**src/rtl/fp_mul_round_if.sv**
```systemverilog
// rtl/fp_mul_round_if.sv - product-in / rounded-result-out handshake bundle for fp_mul_round
interface fp_mul_round_if;
  logic        in_valid;
  logic        in_ready;
  logic        sgn_Z;
  logic [9:0]  exp_sum;
  logic [47:0] frc_Z_full;
  logic        is_nan;
  logic        is_inf;
  logic        is_zero;
  logic [2:0]  r_mode;
  logic        out_valid;
  logic        out_ready;
  logic [31:0] fp_Z;
  logic        ovrf;
  logic        udrf;

  modport master (
    output in_valid, sgn_Z, exp_sum, frc_Z_full, is_nan, is_inf, is_zero, r_mode, out_ready,
    input  in_ready, out_valid, fp_Z, ovrf, udrf
  );

  modport slave (
    input  in_valid, sgn_Z, exp_sum, frc_Z_full, is_nan, is_inf, is_zero, r_mode, out_ready,
    output in_ready, out_valid, fp_Z, ovrf, udrf
  );
endinterface

```
**src/rtl/fp_mul_round.sv**
```systemverilog
// rtl/fp_mul_round.sv - binary32 multiplier back end: S1 normalize, S2 round/pack, FTZ underflow
// FP_MUL_RND_RMM_EN enables round-to-nearest-ties-away for r_mode=100 (otherwise it rounds as RNE).
module fp_mul_round (
  input  logic          clk,
  input  logic          rst,
  fp_mul_round_if.slave bus
);
  localparam logic [2:0] RM_RTZ = 3'b001;
  localparam logic [2:0] RM_RDN = 3'b010;
  localparam logic [2:0] RM_RUP = 3'b011;
`ifdef FP_MUL_RND_RMM_EN
  localparam logic [2:0] RM_RMM = 3'b100;
`endif

  logic               v1, v2, ld1, ld2;
  logic               s1_sgn, s1_guard, s1_sticky, s1_nan, s1_inf, s1_zero;
  logic signed [11:0] s1_exp;
  logic [22:0]        s1_mant;
  logic [2:0]         s1_rm;
  logic [31:0]        fp_q;
  logic               ovrf_q, udrf_q;

  logic [22:0]        n_mant;
  logic               n_guard, n_sticky;
  logic signed [11:0] n_exp;

  logic               inc, to_inf, r_ovf, r_udf;
  logic [23:0]        r_sum;
  logic signed [11:0] r_exp;
  logic [31:0]        z_fp;
  logic               z_ovf, z_udf;

  assign ld2          = v1 && (!v2 || bus.out_ready);
  assign bus.in_ready = !v1 || !v2 || bus.out_ready;
  assign ld1          = bus.in_valid && bus.in_ready;
  assign bus.out_valid = v2;
  assign bus.fp_Z     = fp_q;
  assign bus.ovrf     = ovrf_q;
  assign bus.udrf     = udrf_q;

  // Product lies in [1,4); a set bit 47 means one extra binade.
  always_comb begin
    n_mant   = bus.frc_Z_full[45:23];
    n_guard  = bus.frc_Z_full[22];
    n_sticky = |bus.frc_Z_full[21:0];
    n_exp    = {{2{bus.exp_sum[9]}}, bus.exp_sum};
    if (bus.frc_Z_full[47]) begin
      n_mant   = bus.frc_Z_full[46:24];
      n_guard  = bus.frc_Z_full[23];
      n_sticky = |bus.frc_Z_full[22:0];
      n_exp    = {{2{bus.exp_sum[9]}}, bus.exp_sum} + 12'sd1;
    end
  end

  always_comb begin
    case (s1_rm)
      RM_RTZ:  inc = 1'b0;
      RM_RDN:  inc = s1_sgn && (s1_guard || s1_sticky);
      RM_RUP:  inc = !s1_sgn && (s1_guard || s1_sticky);
`ifdef FP_MUL_RND_RMM_EN
      RM_RMM:  inc = s1_guard;
`endif
      default: inc = s1_guard && (s1_sticky || s1_mant[0]);
    endcase

    case (s1_rm)
      RM_RTZ:  to_inf = 1'b0;
      RM_RDN:  to_inf = s1_sgn;
      RM_RUP:  to_inf = !s1_sgn;
      default: to_inf = 1'b1;
    endcase

    // A carry out of the mantissa leaves zeros in [22:0] and bumps the exponent.
    r_sum = {1'b0, s1_mant} + {23'd0, inc};
    r_exp = s1_exp + {11'd0, r_sum[23]};
    r_ovf = (r_exp >= 12'sd255);
    r_udf = (r_exp <= 12'sd0);

    z_fp  = {s1_sgn, r_exp[7:0], r_sum[22:0]};
    z_ovf = 1'b0;
    z_udf = 1'b0;
    if (s1_nan) begin
      z_fp = 32'h7FC0_0000;
    end else if (s1_inf) begin
      z_fp = {s1_sgn, 8'hFF, 23'd0};
    end else if (s1_zero) begin
      z_fp = {s1_sgn, 31'd0};
    end else if (r_ovf) begin
      z_ovf = 1'b1;
      z_fp  = to_inf ? {s1_sgn, 8'hFF, 23'd0} : {s1_sgn, 8'hFE, 23'h7F_FFFF};
    end else if (r_udf) begin
      z_udf = 1'b1;
      z_fp  = {s1_sgn, 31'd0};
    end
  end

  always_ff @(posedge clk) begin
    if (rst) begin
      v1        <= 1'b0;
      v2        <= 1'b0;
      s1_sgn    <= 1'b0;
      s1_exp    <= '0;
      s1_mant   <= '0;
      s1_guard  <= 1'b0;
      s1_sticky <= 1'b0;
      s1_rm     <= '0;
      s1_nan    <= 1'b0;
      s1_inf    <= 1'b0;
      s1_zero   <= 1'b0;
      fp_q      <= '0;
      ovrf_q    <= 1'b0;
      udrf_q    <= 1'b0;
    end else begin
      if (ld1) begin
        v1        <= 1'b1;
        s1_sgn    <= bus.sgn_Z;
        s1_exp    <= n_exp;
        s1_mant   <= n_mant;
        s1_guard  <= n_guard;
        s1_sticky <= n_sticky;
        s1_rm     <= bus.r_mode;
        s1_nan    <= bus.is_nan;
        s1_inf    <= bus.is_inf;
        s1_zero   <= bus.is_zero;
      end else if (ld2) begin
        v1 <= 1'b0;
      end

      if (ld2) begin
        v2     <= 1'b1;
        fp_q   <= z_fp;
        ovrf_q <= z_ovf;
        udrf_q <= z_udf;
      end else if (bus.out_ready) begin
        v2 <= 1'b0;
      end
    end
  end
endmodule

```
**src/flat_wrapper.sv**
```systemverilog
// flat-port wrapper written by rule: the top's interface ports become plain ports
module fp_mul_round_flat 
  (clk, rst, bus_in_valid, bus_sgn_Z, bus_exp_sum, bus_frc_Z_full, bus_is_nan, bus_is_inf, bus_is_zero, bus_r_mode, bus_out_ready, bus_in_ready, bus_out_valid, bus_fp_Z, bus_ovrf, bus_udrf);
  fp_mul_round_if bus_i ();
  input  logic clk;
  input  logic rst;
  input wire logic [$bits(bus_i.in_valid)-1:0] bus_in_valid;
  input wire logic [$bits(bus_i.sgn_Z)-1:0] bus_sgn_Z;
  input wire logic [$bits(bus_i.exp_sum)-1:0] bus_exp_sum;
  input wire logic [$bits(bus_i.frc_Z_full)-1:0] bus_frc_Z_full;
  input wire logic [$bits(bus_i.is_nan)-1:0] bus_is_nan;
  input wire logic [$bits(bus_i.is_inf)-1:0] bus_is_inf;
  input wire logic [$bits(bus_i.is_zero)-1:0] bus_is_zero;
  input wire logic [$bits(bus_i.r_mode)-1:0] bus_r_mode;
  input wire logic [$bits(bus_i.out_ready)-1:0] bus_out_ready;
  output wire logic [$bits(bus_i.in_ready)-1:0] bus_in_ready;
  output wire logic [$bits(bus_i.out_valid)-1:0] bus_out_valid;
  output wire logic [$bits(bus_i.fp_Z)-1:0] bus_fp_Z;
  output wire logic [$bits(bus_i.ovrf)-1:0] bus_ovrf;
  output wire logic [$bits(bus_i.udrf)-1:0] bus_udrf;
  assign bus_i.in_valid = bus_in_valid;
  assign bus_i.sgn_Z = bus_sgn_Z;
  assign bus_i.exp_sum = bus_exp_sum;
  assign bus_i.frc_Z_full = bus_frc_Z_full;
  assign bus_i.is_nan = bus_is_nan;
  assign bus_i.is_inf = bus_is_inf;
  assign bus_i.is_zero = bus_is_zero;
  assign bus_i.r_mode = bus_r_mode;
  assign bus_i.out_ready = bus_out_ready;
  assign bus_in_ready = bus_i.in_ready;
  assign bus_out_valid = bus_i.out_valid;
  assign bus_fp_Z = bus_i.fp_Z;
  assign bus_ovrf = bus_i.ovrf;
  assign bus_udrf = bus_i.udrf;
  fp_mul_round u_core (.clk(clk), .rst(rst), .bus(bus_i));
endmodule
```
**config.mk**
```make
export PLATFORM = ihp-sg13g2
export DESIGN_NAME = fp_mul_round_flat
export DESIGN_NICKNAME = d
export VERILOG_FILES = /design/src/rtl/fp_mul_round_if.sv /design/src/rtl/fp_mul_round.sv /design/src/flat_wrapper.sv
export SDC_FILE = /design/constraint.sdc
export NUM_CORES = 1
export LEC_CHECK = 0
export ABC_AREA = 1
export BUFFER_PORTS_ARGS = -buffer_cell sg13g2_buf_2
export CORE_UTILIZATION = 45
export DETAILED_ROUTE_END_ITERATION = 10
export PLACE_DENSITY = 0.65
export RECOVER_POWER = 25
export SYNTH_ARGS = -nofsm -noshare
export SYNTH_HDL_FRONTEND = slang
export SYNTH_SLANG_ARGS = --single-unit
```
**constraint.sdc**
```tcl
create_clock -name clk -period 8 [get_ports clk]
set_input_delay 0.4 -clock clk [delete_from_list [all_inputs] [get_ports clk]]
set_output_delay 0.4 -clock clk [all_outputs]
set_load 0.01 [all_outputs]
```
Yosys cells after proc, flatten, opt, wreduce, memory -nomap -nowiden --
Index checks and enable logic that the tools add are counted.
Storage, ports and cells: register bits 80, logic and storage cells 64
Operators by class: equal/unequal tests 3, reductions and logical operators 17, $lt $le $gt $ge 2, add/subtract/negate cells 3, mux-type cells 25
Operator list (number):
- $mux W31 | 4
- $mux W32 | 1
- $add A23 B1 Y24 | 1
- $mux W24 | 1
- $mux W23 | 1
- $reduce_or A23 Y1 | 1
- $reduce_or A22 Y1 | 1
- $mux W1 | 15
- $add A12 B1 Y12 | 1
- $ge A12 B9 Y1 const B | 1
- $le A12 B1 Y1 const B | 1
- $mux W12 | 1
- $add A10 B2 Y11 const B | 1
- $eq A3 B2 Y1 const B | 2
- $pmux W1 S3 | 2
- $logic_and A1 B1 Y1 | 5
- $logic_or A1 B1 Y1 | 5
- $reduce_bool A2 Y1 | 2
- $eq A3 B1 Y1 const B | 1
- $logic_not A1 Y1 | 3

Depth between registers and ports, before layout --
depth in word-level cells 11, depth in mapped cells 25, mapped depth without buffers 23

Least setup slack after synthesis --
Ideal clock, no wire load.
path type register to register, from register u_core.s1_rm[0], to register u_core.fp_q[8], in the netlist u_core.bus.fp_Z[8], buffers on the path 2, cell stages (with the launch flop) 24, data arrival time 2.761 ns, library setup time 0.128 ns, path slack 5.110 ns, data required time 7.872 ns, cell sequence dfrbpq_1 > xor2_1 > nand3_1 > nand2_2 > nand4_1 > nor3_2 > nand4_1 > nor3_2 > nand4_1 > nor3_2 > nand3_1 > nor3_2 > nand3_1 > nor3_2 > nand3_1 > nand2_2 > inv_1 > a21oi_2 > buf_4 > buf_8 > nand3_1 > nand2_2 > nand2_1 > a21oi_2
Between the ends: word-level cells in the longest chain between the ends 10, elaborated cells on any way between the ends 15
RTL lines:
- start, declared | RTL line fp_mul_round.sv:19 | logic [2:0] s1_rm;
- start signal, assigned | RTL line fp_mul_round.sv:121 | s1_rm <= bus.r_mode;
- $eq A3 B2 Y1 or $eq A3 B1 Y1 (tied branches) | RTL line fp_mul_round.sv:56, fp_mul_round.sv:66
- $pmux W1 S3 | RTL line fp_mul_round.sv:56 | case (s1_rm)
- $add A23 B1 Y24 | RTL line fp_mul_round.sv:74 | r_sum = {1'b0, s1_mant} + {23'd0, inc};
- $add A12 B1 Y12 | RTL line fp_mul_round.sv:75 | r_exp = s1_exp + {11'd0, r_sum[23]};
- $le A12 B1 Y1 | RTL line fp_mul_round.sv:77 | r_udf = (r_exp <= 12'sd0);
- $mux W31 | RTL line fp_mul_round.sv:91 | end else if (r_udf) begin
- $mux W31 (*) | RTL line fp_mul_round.sv:88 | end else if (r_ovf) begin
- $mux W31 (*) | RTL line fp_mul_round.sv:86 | end else if (s1_zero) begin
- $mux W31 (*) | RTL line fp_mul_round.sv:84 | end else if (s1_inf) begin
- $mux W32 (*) | RTL line fp_mul_round.sv:82 | if (s1_nan) begin
- end signal, assigned | RTL line fp_mul_round.sv:131 | fp_q <= z_fp;
- end, declared | RTL line fp_mul_round.sv:20 | logic [31:0] fp_q;
Mark *: on every way between the ends. The rest lies on a longest branch, timed or not. A chain may end at the register's enable or synchronous reset.

Worst setup path after layout --
from register u_core.s1_sgn, to register u_core.fp_q[14], in the netlist u_core.bus.fp_Z[14]
Between the ends: word-level cells in the longest chain between the ends 11, elaborated cells on any way between the ends 15
RTL lines:
- start, declared | RTL line fp_mul_round.sv:16 | logic s1_sgn, s1_guard, s1_sticky, s1_nan, s1_inf, s1_zero;
- start signal, assigned | RTL line fp_mul_round.sv:116 | s1_sgn <= bus.sgn_Z;
- $logic_not A1 Y1 | RTL line fp_mul_round.sv:59, fp_mul_round.sv:69
- $logic_and A1 B1 Y1 | RTL line fp_mul_round.sv:59 | RM_RUP: inc = !s1_sgn && (s1_guard || s1_sticky);
- $pmux W1 S3 | RTL line fp_mul_round.sv:56
- $add A23 B1 Y24 | RTL line fp_mul_round.sv:74
- $add A12 B1 Y12 | RTL line fp_mul_round.sv:75
- $le A12 B1 Y1 | RTL line fp_mul_round.sv:77
- $mux W31 | RTL line fp_mul_round.sv:91
- $mux W31 (*) | RTL line fp_mul_round.sv:88
- $mux W31 (*) | RTL line fp_mul_round.sv:86
- $mux W31 (*) | RTL line fp_mul_round.sv:84
- $mux W32 (*) | RTL line fp_mul_round.sv:82
Marked as above.

==> results.ini <==
[status]
status=complete, but fails checks
violations=fanout limit

[die]
die_w_um=175
die_h_um=175
die-area_um2=30500
core_area_um2=18900
initial_core_util_pct=46.2
tap_cells=0
num_rows=36
io-pin-count=105

[power_and_ir_drop]
p_sw_uw=201
powerDensity_nw_per_um2=101
comb_power_share_pct=9.5
p_leak_nw=559
swShare_pct=18.2
p_total_mw=1.10
ir_drop_v=0.00558
pwr-share-seq_pct=51.9
power.share.clock_pct=38.6
p_int_uw=902

[route]
drt-total-wl_um=16700
drtAntennaViolNets=0
wl_per_cell_um=20.7
drtPass1Iterations=4
remaining_drc_errors=0
dr.first_iter.drc_count=139
vias=4237
via_per_inst=5.24

[global_route]
grt_pass1_vias=4704
grt_max_degree=17
grt_pass1_wl_um=27500
track_usage_pct=7.75
metal3_usage_pct=13.8
grt_util_metal4_pct=0
grt_util_metal2_pct=17.5
overflow=0
grt_busiest_layer=Metal2
antenna_found_initial=0

[yosys]
synth_xor_area_share_pct=4.81
synth_comb_area_leader=simple AND/OR/NAND/NOR gates
synth-compound-area-share_pct=19.2
synth_cell_types=28
yosys_warnings=1
syn-cell-area_um2=8760
synth_mux_area_share_pct=0
yosys.area_share.simple_pct=23.3
ys_seq_area_share_pct=44.2
synth_seq_cells=79
syn_inst=593
syn_area_per_cell_um2=14.8
synth_ff_type=dfrbpq_1

[placed_design]
place_area_um2=10200
io_buffers=104
dp_cells=790
place_congestion=0.587
dpl.hpwl_um=13700
place_ws_ps=4250

[sta]
hold_violations=0
max_freq_mhz=265
tightestPinTransition_ps=513
hold_slack_ps=272
setup_ws_ps=4220
finalCritPeriodShare_pct=47.2
final.setup_skew_ps=4.45
slew_violations=0
min_period_ps=3780
drv_fanout=1
setup_viol=0
relSlewSlack_pct=79.5
tns_ps=0
rsz0062_at_grt=false

[min_path]
holdPathStages=2
worstHoldStart=rst
hold_path.class=in -> reg

[setup_path]
crit_top_cell=nand4_1
crit_type=reg -> reg
r2r_start=u_core.s1_sgn$_SDFFE_PP0P_
crit_required_ps=8170
ff2ff_path_depth=24
startpoint=u_core.s1_sgn$_SDFFE_PP0P_
critPathLaunchType=flop
crit_chain=xor2_1, nand3_1, nand2_2, nand4_1, nor3_2, nand4_1, nor3_2, nand4_1, nor3_2, nand4_1, nor3_2, nand4_1, nand2_1, inv_1, nand2_1, nand2_1, nand2_2, buf_1, buf_1, buf_1, nand3_1, nand2_2, nand2_1, a21oi_2
cp-end-kind=flop
cp_slowest_cell=nand4_1
arrival_ps=3950
max_stage_delay_ps=280
critPathMaxFanout=8

[cts]
htreeDepth=4
cts_setup_buffers=0
numCtsBuffers=17
cts.sinks=79
cts_tree=built
clockBufferDepth=2
cts_resized=0
root_buffer=buf_8
insertion_delay_ps=300
clk_pin_slew_ps=30
cts_hold_buf=0

[finish]
final_cells=808
nets=878
n_fill_cell=1091
antennaDiodeCount=0
fin_util_pct=57.4
area_delta_synth_final_pct=24.1
drive_gt1_share_pct=19.9
fin_area_um2=10900

[job]
drv_cap=0

-- layout make-up --
cell class                 instances  area (um^2)  share of cell area (%)
timing repair buffer             157         1280                    11.8
sequential                        79         3870                    35.6
clock inverter                     1         5.44                  0.0501
inverter                          46          250                    2.30
tie                               79          573                    5.27
clock buffer                      17          749                    6.89
multi-input combinational        429         4140                    38.1
-- routing by layer --
layer,vias up,routed length [um]
Metal2,1823,8280
Metal3,24,8310
Metal5,-,0
Metal1,2390,-
Metal4,0,103
-- flip-flops by register name, indices dropped and copies added (netlist names) --
signal	count
u_core.s1_zero	1
u_core.s1_sticky	1
u_core.s1_mant	23
u_core.bus.fp_Z	32
u_core.s1_nan	1
u_core.s1_guard	1
u_core.v1	1
u_core.bus.udrf	1
u_core.s1_inf	1
u_core.bus.out_valid	1
u_core.s1_rm	3
u_core.bus.ovrf	1
u_core.s1_sgn	1
u_core.s1_exp	11
-- cells by family (layout without fill, tap and decap cells) --
logic type	Yosys count	count (layout)
AO/OA/AOI/OAI	172	172
XOR/XNOR	29	29
buffers and inverters	84	221
flip-flops	79	79
other	1	79
AND/OR/NAND/NOR	228	228
-- critical path: cells and delay by family, from the launching register on --
family,cells,cell delay (ps)
flops,1,210
compound gates,1,60
simple gates,18,2720
xor+xnor,1,140
buf+inv,4,530
-- cells in the mapped netlist, types with 2 or more instances --
master         number  area (um^2)
a21oi_1            86          780
and2_1              3         27.2
nand3_1            36          327
nor3_2              6         98.0
dlygate4sd2_1       3         43.5
nor3_1              3         27.2
nor2_2              2         21.8
a21oi_2            20          290
xor2_1              6         87.1
nor4_1              6         65.3
nand4_1             7         76.2
nor2b_1            31          281
nand2_2            37          403
buf_8               9          212
a22oi_1             2         21.7
dfrbpq_1           79         3870
buf_1              24          174
xnor2_1            23          334
nor2_1             20          145
nand2_1            70          508
nand2b_1            6         54.4
inv_1              46          250
o21ai_1            63          572
-- layout by cell type (no fill, tap or decap), drive strengths merged, types with 7 or more instances in the layout --
master	Yosys	routed
buf	35	174
nand2	107	107
a21oi	106	106
dfrbpq	79	79
tiehi	1	79
o21ai	63	63
inv	46	47
nand3	36	36
nor2b	31	31
xnor2	23	23
nor2	22	22
nor3	9	9
nand4	7	7
-- power groups by stage --
stage	Sequential [mW]	Combinational [mW]	Clock (mW)
2_1_floorplan	0.575	0.0785	0
3_3_place_gp	0.576	0.104	0
3_5_place_dp	0.577	0.106	0
4_1_cts	0.572	0.106	0.434
5_1_grt	0.574	0.119	0.449
6_report	0.572	0.105	0.426
-- worst paths after layout --
kind,endpoint,slack [ps]
setup / recovery,u_core.bus.fp_Z[14]$_SDFFE_PP0P_,4220
hold / removal,u_core.bus.fp_Z[22]$_SDFFE_PP0P_,270
setup reg to reg,u_core.bus.fp_Z[14]$_SDFFE_PP0P_,4220
hold reg to reg,u_core.s1_nan$_SDFFE_PP0P_,300
Note: power is estimated with default switching activity, not from simulation.
